==> src/rtl/deskew_ctrl_if.sv <==
// deskew_ctrl_if: lock/SOL inputs and FIFO/status outputs of the
// 100GbE PCS lane deskew sequencer.
// master: AM lock + FIFO side (drives i_*, observes o_*)
// slave : deskew_ctrl (observes i_*, drives o_*)
interface deskew_ctrl_if #(
  parameter int N_LANES     = 20,
  parameter int NB_SKEW     = 6,
  parameter int NB_FAIL_CNT = 8
);
  logic                   i_enable;
  logic                   i_valid;
  logic [N_LANES-1:0]     i_am_lock;
  logic [N_LANES-1:0]     i_resync;
  logic [N_LANES-1:0]     i_start_of_lane;
  logic [NB_SKEW-1:0]     i_max_skew;
  logic                   o_deskew_start;
  logic [N_LANES-1:0]     o_fifo_wr_en;
  logic                   o_fifo_rd_en;
  logic                   o_align_status;
  logic [NB_SKEW-1:0]     o_skew;
  logic [NB_FAIL_CNT-1:0] o_fail_cnt;

  modport master (
    output i_enable, i_valid, i_am_lock,
    output i_resync, i_start_of_lane, i_max_skew,
    input  o_deskew_start, o_fifo_wr_en, o_fifo_rd_en,
    input  o_align_status, o_skew, o_fail_cnt
  );

  modport slave (
    input  i_enable, i_valid, i_am_lock,
    input  i_resync, i_start_of_lane, i_max_skew,
    output o_deskew_start, o_fifo_wr_en, o_fifo_rd_en,
    output o_align_status, o_skew, o_fail_cnt
  );
endinterface

==> src/rtl/deskew_ctrl.sv <==
// deskew_ctrl: waits for AM lock on all lanes, arms a deskew window,
// collects per-lane SOL pulses and releases FIFO reads when aligned.
// Ports: i_clock, i_reset (sync, active-high), bus (deskew_ctrl_if.slave):
//   i_enable, i_valid, i_am_lock, i_resync, i_start_of_lane, i_max_skew
//   o_deskew_start, o_fifo_wr_en, o_fifo_rd_en, o_align_status,
//   o_skew, o_fail_cnt
module deskew_ctrl #(
  parameter int N_LANES     = 20,
  parameter int NB_SKEW     = 6,
  parameter int NB_FAIL_CNT = 8
) (
  input  logic         i_clock,
  input  logic         i_reset,
  deskew_ctrl_if.slave bus
);
  typedef enum logic [4:0] {
    IDLE      = 5'b00001,
    WAIT_LOCK = 5'b00010,
    WAIT_SOL  = 5'b00100,
    COLLECT   = 5'b01000,
    ALIGNED   = 5'b10000
  } state_t;

  state_t                 state_q;
  logic [N_LANES-1:0]     seen_q;
  logic [N_LANES-1:0]     wr_en_q;
  logic [NB_SKEW-1:0]     skew_cnt_q;
  logic [NB_SKEW-1:0]     skew_q;
  logic [NB_FAIL_CNT-1:0] fail_cnt_q;
  logic                   start_q;
  logic                   rd_en_q;
  logic                   align_q;

  logic [N_LANES-1:0]     sol;
  logic [N_LANES-1:0]     seen_d;
  logic [NB_SKEW-1:0]     cand_d;
  logic                   loss;
  logic                   done;
  logic                   fail;

  assign sol    = bus.i_start_of_lane;
  assign seen_d = seen_q | sol;
  assign cand_d = skew_cnt_q + 1'b1;
  assign loss   = (~&bus.i_am_lock) | (|bus.i_resync);

  // Completion beats any fail in the same cycle, so a window that
  // closes on cand == i_max_skew is still accepted.
  always_comb begin
    done = 1'b0;
    fail = 1'b0;
    if (state_q == WAIT_SOL && |sol) begin
      done = &sol;
      fail = !done && (bus.i_max_skew == '0);
    end else if (state_q == COLLECT) begin
      done = &seen_d;
      fail = !done &&
             ((|(sol & seen_q)) || (cand_d == bus.i_max_skew));
    end
  end

  always_ff @(posedge i_clock) begin
    if (i_reset) begin
      state_q    <= IDLE;
      seen_q     <= '0;
      wr_en_q    <= '0;
      skew_cnt_q <= '0;
      skew_q     <= '0;
      fail_cnt_q <= '0;
      start_q    <= 1'b0;
      rd_en_q    <= 1'b0;
      align_q    <= 1'b0;
    end else if (bus.i_valid) begin
      start_q <= 1'b0;
      if (loss && state_q != IDLE && state_q != WAIT_LOCK) begin
        state_q <= WAIT_LOCK;
        seen_q  <= '0;
        wr_en_q <= '0;
        rd_en_q <= 1'b0;
        align_q <= 1'b0;
      end else if (done) begin
        state_q <= ALIGNED;
        seen_q  <= seen_d;
        wr_en_q <= '1;
        rd_en_q <= 1'b1;
        align_q <= 1'b1;
        skew_q  <= (state_q == COLLECT) ? cand_d : '0;
      end else if (fail) begin
        state_q <= WAIT_SOL;
        start_q <= 1'b1;
        seen_q  <= '0;
        wr_en_q <= '0;
        if (fail_cnt_q != '1) begin
          fail_cnt_q <= fail_cnt_q + 1'b1;
        end
      end else begin
        unique case (state_q)
          IDLE: state_q <= WAIT_LOCK;
          WAIT_LOCK: begin
            if (bus.i_enable && &bus.i_am_lock) begin
              state_q <= WAIT_SOL;
              start_q <= 1'b1;
            end
          end
          WAIT_SOL: begin
            if (|sol) begin
              state_q    <= COLLECT;
              seen_q     <= sol;
              wr_en_q    <= sol;
              skew_cnt_q <= '0;
            end
          end
          COLLECT: begin
            skew_cnt_q <= cand_d;
            seen_q     <= seen_d;
            wr_en_q    <= seen_d;
          end
          ALIGNED: state_q <= ALIGNED;
          default: state_q <= IDLE;
        endcase
      end
    end
  end

  assign bus.o_deskew_start = start_q;
  assign bus.o_fifo_wr_en   = wr_en_q;
  assign bus.o_fifo_rd_en   = rd_en_q;
  assign bus.o_align_status = align_q;
  assign bus.o_skew         = skew_q;
  assign bus.o_fail_cnt     = fail_cnt_q;
endmodule
==> src/flat_wrapper.sv <==
// flat-port wrapper written by rule: the top's interface ports become plain ports
module deskew_ctrl_flat 
#(
  parameter int N_LANES     = 20,
  parameter int NB_SKEW     = 6,
  parameter int NB_FAIL_CNT = 8
)
  (i_clock, i_reset, bus_i_enable, bus_i_valid, bus_i_am_lock, bus_i_resync, bus_i_start_of_lane, bus_i_max_skew, bus_o_deskew_start, bus_o_fifo_wr_en, bus_o_fifo_rd_en, bus_o_align_status, bus_o_skew, bus_o_fail_cnt);
  deskew_ctrl_if #(.N_LANES(N_LANES), .NB_SKEW(NB_SKEW), .NB_FAIL_CNT(NB_FAIL_CNT)) bus_i ();
  input  logic i_clock;
  input  logic i_reset;
  input wire logic [$bits(bus_i.i_enable)-1:0] bus_i_enable;
  input wire logic [$bits(bus_i.i_valid)-1:0] bus_i_valid;
  input wire logic [$bits(bus_i.i_am_lock)-1:0] bus_i_am_lock;
  input wire logic [$bits(bus_i.i_resync)-1:0] bus_i_resync;
  input wire logic [$bits(bus_i.i_start_of_lane)-1:0] bus_i_start_of_lane;
  input wire logic [$bits(bus_i.i_max_skew)-1:0] bus_i_max_skew;
  output wire logic [$bits(bus_i.o_deskew_start)-1:0] bus_o_deskew_start;
  output wire logic [$bits(bus_i.o_fifo_wr_en)-1:0] bus_o_fifo_wr_en;
  output wire logic [$bits(bus_i.o_fifo_rd_en)-1:0] bus_o_fifo_rd_en;
  output wire logic [$bits(bus_i.o_align_status)-1:0] bus_o_align_status;
  output wire logic [$bits(bus_i.o_skew)-1:0] bus_o_skew;
  output wire logic [$bits(bus_i.o_fail_cnt)-1:0] bus_o_fail_cnt;
  assign bus_i.i_enable = bus_i_enable;
  assign bus_i.i_valid = bus_i_valid;
  assign bus_i.i_am_lock = bus_i_am_lock;
  assign bus_i.i_resync = bus_i_resync;
  assign bus_i.i_start_of_lane = bus_i_start_of_lane;
  assign bus_i.i_max_skew = bus_i_max_skew;
  assign bus_o_deskew_start = bus_i.o_deskew_start;
  assign bus_o_fifo_wr_en = bus_i.o_fifo_wr_en;
  assign bus_o_fifo_rd_en = bus_i.o_fifo_rd_en;
  assign bus_o_align_status = bus_i.o_align_status;
  assign bus_o_skew = bus_i.o_skew;
  assign bus_o_fail_cnt = bus_i.o_fail_cnt;
  deskew_ctrl #(.N_LANES(N_LANES), .NB_SKEW(NB_SKEW), .NB_FAIL_CNT(NB_FAIL_CNT)) u_core (.i_clock(i_clock), .i_reset(i_reset), .bus(bus_i));
endmodule
==> config.mk <==
export PLATFORM = ihp-sg13g2
export DESIGN_NAME = deskew_ctrl_flat
export DESIGN_NICKNAME = d
export VERILOG_FILES = /design/src/rtl/deskew_ctrl_if.sv /design/src/rtl/deskew_ctrl.sv /design/src/flat_wrapper.sv
export SDC_FILE = /design/constraint.sdc
export NUM_CORES = 1
export LEC_CHECK = 0
export BUFFER_PORTS_ARGS = -buffer_cell sg13g2_buf_2
export CAP_MARGIN = 20
export CORE_MARGIN = 24
export CORE_UTILIZATION = 51
export DETAILED_ROUTE_END_ITERATION = 10
export PLACE_DENSITY = 0.87
export SETUP_SLACK_MARGIN = 0.02
export SKIP_CTS_REPAIR_TIMING = 1
export SLEW_MARGIN = 20
export SYNTH_ARGS = -nofsm -noshare
export SYNTH_HDL_FRONTEND = slang
export SYNTH_SLANG_ARGS = --single-unit
==> constraint.sdc <==
create_clock -name i_clock -period 2.3 [get_ports i_clock]
set_clock_uncertainty 0.15 [all_clocks]
set_input_delay 0.46 -clock i_clock [delete_from_list [all_inputs] [get_ports i_clock]]
set_output_delay 0.46 -clock i_clock [all_outputs]
set_load 0.02 [all_outputs]
==> flow_metrics.tcl, run 1 <==
set metrics [dict create \
    num_rows 26 \
    synth_area_leaders "dfrbpq_1, nand2_1, nor2_1" \
    fmax_ghz 0.472 \
    synth.distinct_cells 33 \
    wl_per_cell_um 24.5 \
    hold_viol 0 \
    cts_buffers 9 \
    synthTopCellsByCount "dfrbpq_1, nand2_1, nor2_1" \
    area_growth_pct 26.2 \
    yosys_most_used_dff "dfrbpq_1" \
    finalNetCount 635 \
    rsz0062_at_grt "false" \
    worst_setup_path_end_kind "flip-flop" \
    slowest_stage "dfrbpq_1" \
    drt-total-wl_um 13800 \
    grt_usage 0.0808 \
    drv_fanout 0 \
    grt-ovfl-total 0 \
    via_per_inst 5.75 \
    grt_antenna_before_repair 0 \
    ys_seq_area_frac 0.415 \
    routabilityCongestion 0.634 \
    slew_headroom 0.868 \
    path_clk_slew_ps 50 \
    period_share 0.921 \
    power_density_mw_per_mm2 234 \
    fin_util 0.685 \
    port_buffers 106 \
    r2r_cells 11 \
    first_global_vias 3353 \
    avgSynthCellArea_sq_um 14.1 \
    synth_area_sq_mm 0.00555 \
    worstPathMaxFanout 8 \
    hold_start "u_core.bus.o_skew[4]$_SDFFE_PP0P_" \
    regArea_sq_mm 0.00230 \
    worstSetupPathType "reg -> reg" \
    drcViolationCount 0 \
    power.total_mw 1.64 \
    n_antenna_cell 0 \
    slew_viol_final 0 \
    drtIter0Drc 244 \
    routedLengthmetal2_um 7330 \
    grt_pass1_wl_um 21700 \
    chipWidth_um 152 \
    post-route-min-period_ps 2120 \
    reg2reg_from "u_core.skew_cnt_q[1]$_SDFFE_PP0P_" \
    cts_htree_levels 3 \
    start_util 0.543 \
    multi_input_area_sq_mm 0.00290 \
    min_to "u_core.bus.o_skew[4]$_SDFFE_PP0P_" \
    routed-wl-metal3_um 5960 \
    start_kind "flip-flop" \
    ctsLongestPathBuffers 2 \
    hp-class "reg -> reg" \
    path_delay_family "compound AO/OA/AOI/OAI gates" \
    drive_above_1_share 0.218 \
    dp_hpwl_um 11700 \
    r2r_setup_slack_ps 180 \
    setup_viol 0 \
    power.leakage_nw 229 \
    cp_slowest_stage_delay_ps 260 \
    cts_tree "done" \
    num_io_pins 107 \
    vias 3245 \
    whs_path_depth 2 \
    root_buffer "buf_4" \
    n_fill_cell 535 \
    clock_sinks 47 \
    synthMostInstantiatedCell "dfrbpq_1" \
    post-synth-top-area-cell "dfrbpq_1" \
    reg2reg_to "u_core.seen_q[16]$_SDFFE_PP0P_" \
    ir_worst_vdd_mv 8.28 \
    synth_seq_cells 47 \
    yosysWarnings 1 \
    path_buf_inv 3 \
    route.metal4.wl_um 545 \
    critPathArrivalTime_ps 2070 \
    grt_max_degree 9 \
    cp.required_ps 2250 \
    path_cells "nand4_1 > or2_1 > xor2_1 > a221oi_1 > buf_2 > a21o_1 > nand2_1 > a221oi_1 > buf_2 > buf_1 > o21ai_1" \
    syn_inst 393 \
    finalSetupTns_ps 0 \
    die_h_um 152 \
    yosys.area.top_type_share 0.415 \
    clock_latency_ps 230 \
    coreArea_sq_mm 0.0102 \
    nWellTaps 0 \
    status "completed" \
    maxCapViolCount 0 \
    worst_slew_pin_slew_ps 331 \
    ant_nets 0 \
    drt_pass1_iterations 4 \
    die-area_sq_mm 0.0232 \
]
per-stage QoR:
stage / hold WS [ps] / instances / area, sq um / setup slack (ps)
floorplan: 178 / 439 / 5890 / 295
global placement: 132 / 553 / 6860 / 154
detailed placement: 142 / 553 / 6860 / 89.8
CTS: 156 / 563 / 7000 / 178
global route: 183 / 564 / 7010 / 47.2
finish: 150 / 564 / 7010 / 182
power breakdown:
group          internal, mW  total (mW)  switching (mW)
registers              1.11        1.13          0.0126
clock network         0.145       0.321           0.176
logic                0.0784       0.190           0.111
total                  1.34        1.64           0.300
cell families after synthesis:
group,count (synthesis),share of synthesized area
flip-flops,47,0.415
AND/OR/NAND/NOR,205,0.340
AO/OA/AOI/OAI,75,0.136
other,1,0.00131
multiplexers,6,0.0196
buffers and inverters,49,0.0627
XOR/XNOR,10,0.0261
worst max-delay path by stage:
stage	startpoint	end	slack, ps	cells after the start
finish	u_core.skew_cnt_q[1]$_SDFFE_PP0P_	u_core.seen_q[16]$_SDFFE_PP0P_	180	11
global route	u_core.skew_cnt_q[1]$_SDFFE_PP0P_	u_core.seen_q[16]$_SDFFE_PP0P_	50	11
CTS	u_core.skew_cnt_q[1]$_SDFFE_PP0P_	u_core.seen_q[16]$_SDFFE_PP0P_	180	10
detailed placement	bus_i_max_skew[4]	u_core.seen_q[16]$_SDFFE_PP0P_	90	11
global placement	bus_i_start_of_lane[15]	u_core.skew_cnt_q[2]$_SDFFE_PP0P_	150	10
floorplan	bus_i_am_lock[15]	u_core.bus.o_fail_cnt[2]$_SDFFE_PP0P_	290	9
layer usage:
metal / track usage / up-vias / share of wire
Metal1: - / 1719 / -
Metal2: 0.206 / 1414 / 0.53
Metal3: 0.126 / 112 / 0.43
Metal4: 0.000964 / 0 / 0.039
Metal5: 0 / - / 0
cell usage in the layout (no fill, tap or decap), drive strengths merged:
cell and n:
buf 141, dfrbpq 47, tiehi 47, nand2 41, nor2 38, inv 33
o21ai 27, a21oi 25, nand4 20, nor4 20, nand3 18, nor3 17
and2 12, a22oi 12, nor2b 10, nand2b 9, a21o 7, xor2 6
mux2 6, or3 4, or2 4, a221oi 4, xnor2 4, and4 4
and3 3, nand3b 3, or4 2
cell type report:
| type | instances | share of cell area |
|---|---|---|
| clock buffer | 9 | 0.0186 |
| tie | 47 | 0.0487 |
| sequential | 47 | 0.329 |
| timing repair buffer | 132 | 0.165 |
| multi-input combinational | 296 | 0.413 |
| clock inverter | 1 | 0.000777 |
| inverter | 32 | 0.0249 |
worst min-delay path, cell delays in order (launching register included):
cell and delay [ps]:
dfrbpq_1 180, nand2_1 30, a21oi_1 50
registers in the layout (all words and copies together), names as in the netlist:
register	flops
u_core.bus.o_fail_cnt	8
u_core.bus.o_fifo_rd_en	1
u_core.bus.o_skew	6
u_core.state_q	5
u_core.bus.o_deskew_start	1
u_core.seen_q	20
u_core.skew_cnt_q	6
(Power assumes the default switching activity.)
==> inputs of run 2 (changes only) <==
--- a/config.mk
+++ b/config.mk
@@ -7,10 +7,12 @@
 export LEC_CHECK = 0
 export BUFFER_PORTS_ARGS = -buffer_cell sg13g2_buf_2
 export CAP_MARGIN = 20
+export CORE_ASPECT_RATIO = 0.5
 export CORE_MARGIN = 24
 export CORE_UTILIZATION = 51
 export DETAILED_ROUTE_END_ITERATION = 10
 export PLACE_DENSITY = 0.87
+export REMOVE_ABC_BUFFERS = 1
 export SETUP_SLACK_MARGIN = 0.02
 export SKIP_CTS_REPAIR_TIMING = 1
 export SLEW_MARGIN = 20
==> run 2 against run 1 <==
Effect of this change:
- register-to-register slack better by 20 ps
- cell count up 0.18%
- routed wire length down 0.91%
- non-clock buffer count up 1
- final area up 1.2%
- critical endpoint is now u_core.seen_q[18]$_SDFFE_PP0P_
- largest cell class unchanged
==> flow_metrics.tcl, run 2 (synthesis results as in run 1) <==
set metrics [dict create \
    drt_pass1_iterations 5 \
    clock_sinks 47 \
    p_seq_frac 0.624 \
    crit_start "u_core.skew_cnt_q[1]$_SDFFE_PP0P_" \
    chipWidth_um 196 \
    rsz0062_at_grt "false" \
    coreArea_sq_mm 0.0100 \
    cts_htree_levels 3 \
    cp_slowest_stage_delay_ps 270 \
    cts_tree "done" \
    port_buffers 106 \
    regArea_sq_mm 0.00230 \
    drcViolationCount 0 \
    root_buffer "buf_8" \
    vias 3238 \
    start_util 0.554 \
    whs_path_depth 2 \
    wl_per_cell_um 24.3 \
    start_kind "flip-flop" \
    worst_setup_path_end_kind "flip-flop" \
    clkPwrFrac 0.273 \
    top_register "u_core.seen_q" \
    slowest_stage "dfrbpq_1" \
    multi_input_area_sq_mm 0.00290 \
    setup_viol 0 \
    first_global_vias 3295 \
    path_buf_inv 2 \
    drive_above_1_share 0.216 \
    maxCapViolCount 0 \
    post-route-min-period_ps 2100 \
    num_io_pins 107 \
    hold_viol 0 \
    worst_slack_ps 204 \
    largest_reg_flops 20 \
    worstPathMaxFanout 8 \
    n_antenna_cell 0 \
    ir_worst_vdd_mv 4.60 \
    worst_slew_pin_slew_ps 287 \
    hold_start "u_core.bus.o_fifo_rd_en$_SDFFE_PP0P_" \
    drtIter0Drc 251 \
    grt-ovfl-total 0 \
    grt_antenna_before_repair 0 \
    via_per_inst 5.73 \
    path_cells "nand4_1 > or2_2 > xor2_1 > a221oi_1 > a21o_1 > nand2_1 > a221oi_1 > buf_2 > buf_1 > o21ai_1" \
    grt_max_degree 9 \
    finalNetCount 636 \
    cts_buffers 9 \
    hp-class "reg -> reg" \
    clock_latency_ps 180 \
    fmax_ghz 0.477 \
    ctsLongestPathBuffers 2 \
    nWellTaps 0 \
    drv_fanout 0 \
    preCtsSetupSlack_ps 89.7 \
    routedLengthmetal2_um 6830 \
    final_cell_mix "buf_2, dfrbpq_1, tiehi" \
    num_rows 18 \
    dp_hpwl_um 11500 \
    slew_viol_final 0 \
    worstSetupPathType "reg -> reg" \
    grt_pass1_wl_um 21500 \
    slew_headroom 0.885 \
    final_common_cell "buf_2" \
    period_share 0.911 \
    path_clk_slew_ps 30 \
    reg2reg_from "u_core.skew_cnt_q[1]$_SDFFE_PP0P_" \
    r2r_cells 10 \
    cpMostUsedCell "a221oi_1" \
    ant_nets 0 \
    min_to "u_core.bus.o_fifo_rd_en$_SDFFE_PP0P_" \
    switching_share 0.179 \
    r2r_setup_slack_ps 200 \
    power.switching_uw 325 \
    status "completed" \
    routabilityCongestion 0.636 \
    route.metal4.wl_um 267 \
    power.leakage_nw 213 \
    reg2reg_to "u_core.seen_q[18]$_SDFFE_PP0P_" \
    pwr-share-comb 0.104 \
    grt_usage 0.0782 \
    path_delay_family "compound AO/OA/AOI/OAI gates" \
    power_density_mw_per_mm2 256 \
    area_growth_pct 27.7 \
    cp.required_ps 2200 \
    critPathArrivalTime_ps 2000 \
    p_int_mw 1.49 \
    die-area_sq_mm 0.0238 \
    die_h_um 122 \
    drt-total-wl_um 13700 \
    finalSetupTns_ps 0 \
    routed-wl-metal3_um 6600 \
    n_fill_cell 520 \
]
[run 2: power groups by stage]
stage          Combinational, mW  Sequential (mW)  Clock (mW)
6_report                   0.188             1.13       0.494
5_1_grt                    0.208             1.13       0.531
4_1_cts                    0.182             1.13       0.501
3_5_place_dp               0.182             1.14           0
3_3_place_gp               0.179             1.14           0
2_1_floorplan             0.0931             1.14           0
[run 2: area by class of cell]
class	count	share of cell area
inverters	32	0.0246
flip-flops and latches	47	0.325
clock buffers	9	0.0299
repair buffers	133	0.164
multi-input cells	296	0.408
clock inverters	1	0.000767
tie cells	47	0.0481
[run 2: metrics by stage]
| step | total power, mW | hold WS [ps] | util | instance area, sq um | std cells |
|---|---|---|---|---|---|
| after global routing | 1.87 | 166 | 0.708 | 7090 | 565 |
| after CTS | 1.81 | 148 | 0.706 | 7080 | 564 |
| after floorplan | 1.23 | 175 | - | 5710 | 422 |
| final | 1.81 | 145 | 0.708 | 7090 | 565 |
| after global placement | 1.32 | 133 | 0.685 | 6870 | 554 |
| after detailed placement | 1.32 | 140 | 0.685 | 6870 | 554 |
[run 2: worst reg2reg max path: stages (launching register included)]
cell and delay (ps):
dfrbpq_1 270, nand4_1 150, or2_2 220, xor2_1 110
a221oi_1 230, a21o_1 190, nand2_1 60, a221oi_1 160
buf_2 160, buf_1 190, o21ai_1 90
[run 2: worst max-delay path by stage]
stage	endpoint	slack [ps]	cells after the start
finish	u_core.seen_q[18]$_SDFFE_PP0P_	200	10
global placement	u_core.seen_q[1]$_SDFFE_PP0P_	150	10
floorplan	u_core.seen_q[0]$_SDFFE_PP0P_	-10	8
CTS	u_core.seen_q[8]$_SDFFE_PP0P_	160	10
detailed placement	u_core.seen_q[8]$_SDFFE_PP0P_	90	11
global route	u_core.seen_q[8]$_SDFFE_PP0P_	0.9	10
[run 2: per-layer routing]
layer	track usage	part of all wire
Metal5	0	0
Metal4	0	0.019
Metal3	0.132	0.48
Metal2	0.188	0.50
==> inputs of run 3 (changes only) <==
--- a/config.mk
+++ b/config.mk
@@ -9,9 +9,9 @@
 export CAP_MARGIN = 20
 export CORE_ASPECT_RATIO = 0.5
 export CORE_MARGIN = 24
-export CORE_UTILIZATION = 51
+export CORE_UTILIZATION = 46
 export DETAILED_ROUTE_END_ITERATION = 10
-export PLACE_DENSITY = 0.87
+export PLACE_DENSITY = 0.83
 export REMOVE_ABC_BUFFERS = 1
 export SETUP_SLACK_MARGIN = 0.02
 export SKIP_CTS_REPAIR_TIMING = 1
==> constraint.sdc (replaced) <==
create_clock -name i_clock -period 1.79 [get_ports i_clock]
set_clock_uncertainty 0.15 [all_clocks]
set_input_delay 0.358 -clock i_clock [delete_from_list [all_inputs] [get_ports i_clock]]
set_output_delay 0.358 -clock i_clock [all_outputs]
set_load 0.02 [all_outputs]
==> run 3 against run 2 <==
Effect of this change:
- the run now ends with setup timing unresolved
- clock-buffer cell count did not move
- largest cell class unchanged
- critical endpoint is now u_core.state_q[1]$_SDFFE_PP0P_
- largest power group unchanged
- highest routed layer is now Metal5
- register-to-register slack got worse by 360 ps
- via count is 15% higher
- routed wire length increased by 17%
- utilization up 2.0 points
==> flow_metrics.tcl, run 3 (synthesis results as in run 1) <==
set metrics [dict create \
    ant_nets 0 \
    n_antenna_cell 0 \
    first_global_vias 3519 \
    routedLengthmetal2_um 8200 \
    path_cells "nand3_1 > nor3_1 > o21ai_1 > a221oi_1 > a21oi_1 > a221oi_1 > buf_2 > buf_1 > nand2b_1 > nand3_1" \
    switching_share 0.189 \
    power_density_mw_per_mm2 301 \
    area_growth_pct 45.8 \
    path_delay_family "compound AO/OA/AOI/OAI gates" \
    final_common_cell "buf_2" \
    drive_above_1_share 0.265 \
    cts_htree_levels 3 \
    pwr-share-comb 0.140 \
    status "complete, but fails checks" \
    worst_slack_ps -151 \
    clock_latency_ps 170 \
    cts_tree "done" \
    die-area_sq_mm 0.0256 \
    worst_setup_path_end_kind "flip-flop" \
    cts_buffers 9 \
    slew_viol_final 0 \
    grt_usage 0.0757 \
    clock_sinks 47 \
    die_h_um 126 \
    p_seq_frac 0.597 \
    start_util 0.499 \
    drtIter0Drc 267 \
    design_area_sq_mm 0.00810 \
    slowest_stage "a221oi_1" \
    fmax_ghz 0.515 \
    top_register "u_core.seen_q" \
    cp_slowest_stage_delay_ps 240 \
    violations "setup timing" \
    hp-class "reg -> reg" \
    chipWidth_um 203 \
    clkPwrFrac 0.262 \
    final_cell_mix "buf_2, buf_1, tiehi" \
    finalNetCount 731 \
    largest_reg_flops 20 \
    p_int_mw 1.98 \
    vias 3709 \
    routabilityCongestion 0.616 \
    power.total_mw 2.44 \
    rsz0062_at_grt "true" \
    critPathArrivalTime_ps 1840 \
    dp_hpwl_um 12300 \
    cp.required_ps 1690 \
    worstSetupPathType "reg -> reg" \
    path_buf_inv 2 \
    n_fill_cell 526 \
    num_io_pins 107 \
    wl_per_cell_um 24.2 \
    ctsLongestPathBuffers 2 \
    root_buffer "buf_8" \
    num_rows 19 \
    route.metal4.wl_um 832 \
    port_buffers 106 \
    postPlaceCellArea_sq_mm 0.00745 \
    worst_slew_pin_slew_ps 236 \
    via_per_inst 5.62 \
    routed-wl-metal3_um 6930 \
    hold_viol 0 \
    nWellTaps 0 \
    grt_antenna_before_repair 0 \
    drv_fanout 0 \
    start_kind "flip-flop" \
    power.leakage_nw 239 \
    power.switching_uw 462 \
    maxCapViolCount 0 \
    post-route-min-period_ps 1940 \
    hold_ws_ps 142 \
    fin_util 0.727 \
    preCtsSetupSlack_ps -235 \
    path_clk_slew_ps 30 \
    coreArea_sq_mm 0.0111 \
    grt_max_degree 9 \
    drt_pass1_iterations 4 \
    slew_headroom 0.906 \
    period_share 1.08 \
    drcViolationCount 0 \
    setup_viol 40 \
    ir_worst_vdd_mv 5.16 \
    drt-total-wl_um 16000 \
    worstPathMaxFanout 8 \
    grt_pass1_wl_um 22800 \
    grt-ovfl-total 0 \
]
==> run 3: cell types whose count changed in the layout (fill, tap and decap cells not counted), sizes merged <==
cell  delta
buf     +95
==> run 3: cell type report <==
type	count	area [sq um]	share of cell area
repair buffers	228	2020	0.249
clock inverters	1	5.44	0.000672
inverters	32	174	0.0215
multi-input cells	296	3040	0.376
tie cells	47	341	0.0421
flip-flops and latches	47	2310	0.285
clock buffers	9	212	0.0262
==> run 3: power by group through the flow <==
stage | Sequential (mW) | Combinational [mW] | Clock (mW)
2_1_floorplan | 1.46 | 0.120 | 0
5_1_grt | 1.46 | 0.371 | 0.687
6_report | 1.46 | 0.342 | 0.640
3_3_place_gp | 1.47 | 0.285 | 0
4_1_cts | 1.45 | 0.295 | 0.645
3_5_place_dp | 1.47 | 0.292 | 0
==> run 3: layer usage <==
layer	track usage	share of wire
Metal5	0	0.00031
Metal4	0.000698	0.052
Metal3	0.125	0.43
Metal2	0.185	0.51
==> run 3: through the flow <==
| stage | cells | setup TNS [ps] |
|---|---|---|
| after global routing | 660 | -8090 |
| after global placement | 620 | -6300 |
| after detailed placement | 620 | -8050 |
| final | 660 | -3470 |
| after CTS | 630 | -2210 |
| after floorplan | 422 | -10850 |
==> run 3: path summary, 6_finish.rpt <==
check | end | cells past startpoint | start | slack, ps
worst min-delay path | u_core.bus.o_skew[2]$_SDFFE_PP0P_ | 2 | u_core.bus.o_skew[2]$_SDFFE_PP0P_ | 140
worst max register to register | u_core.state_q[1]$_SDFFE_PP0P_ | 10 | u_core.skew_cnt_q[1]$_SDFFE_PP0P_ | -150
worst max-delay path | u_core.state_q[1]$_SDFFE_PP0P_ | 10 | u_core.skew_cnt_q[1]$_SDFFE_PP0P_ | -150
worst min register to register | u_core.bus.o_skew[2]$_SDFFE_PP0P_ | 2 | u_core.bus.o_skew[2]$_SDFFE_PP0P_ | 140
==> run 3: tightest hold or removal path, cell delays in order (launching register included) <==
cell and delay, ps:
dfrbpq_1 170, nand2_1 30, a21oi_1 50
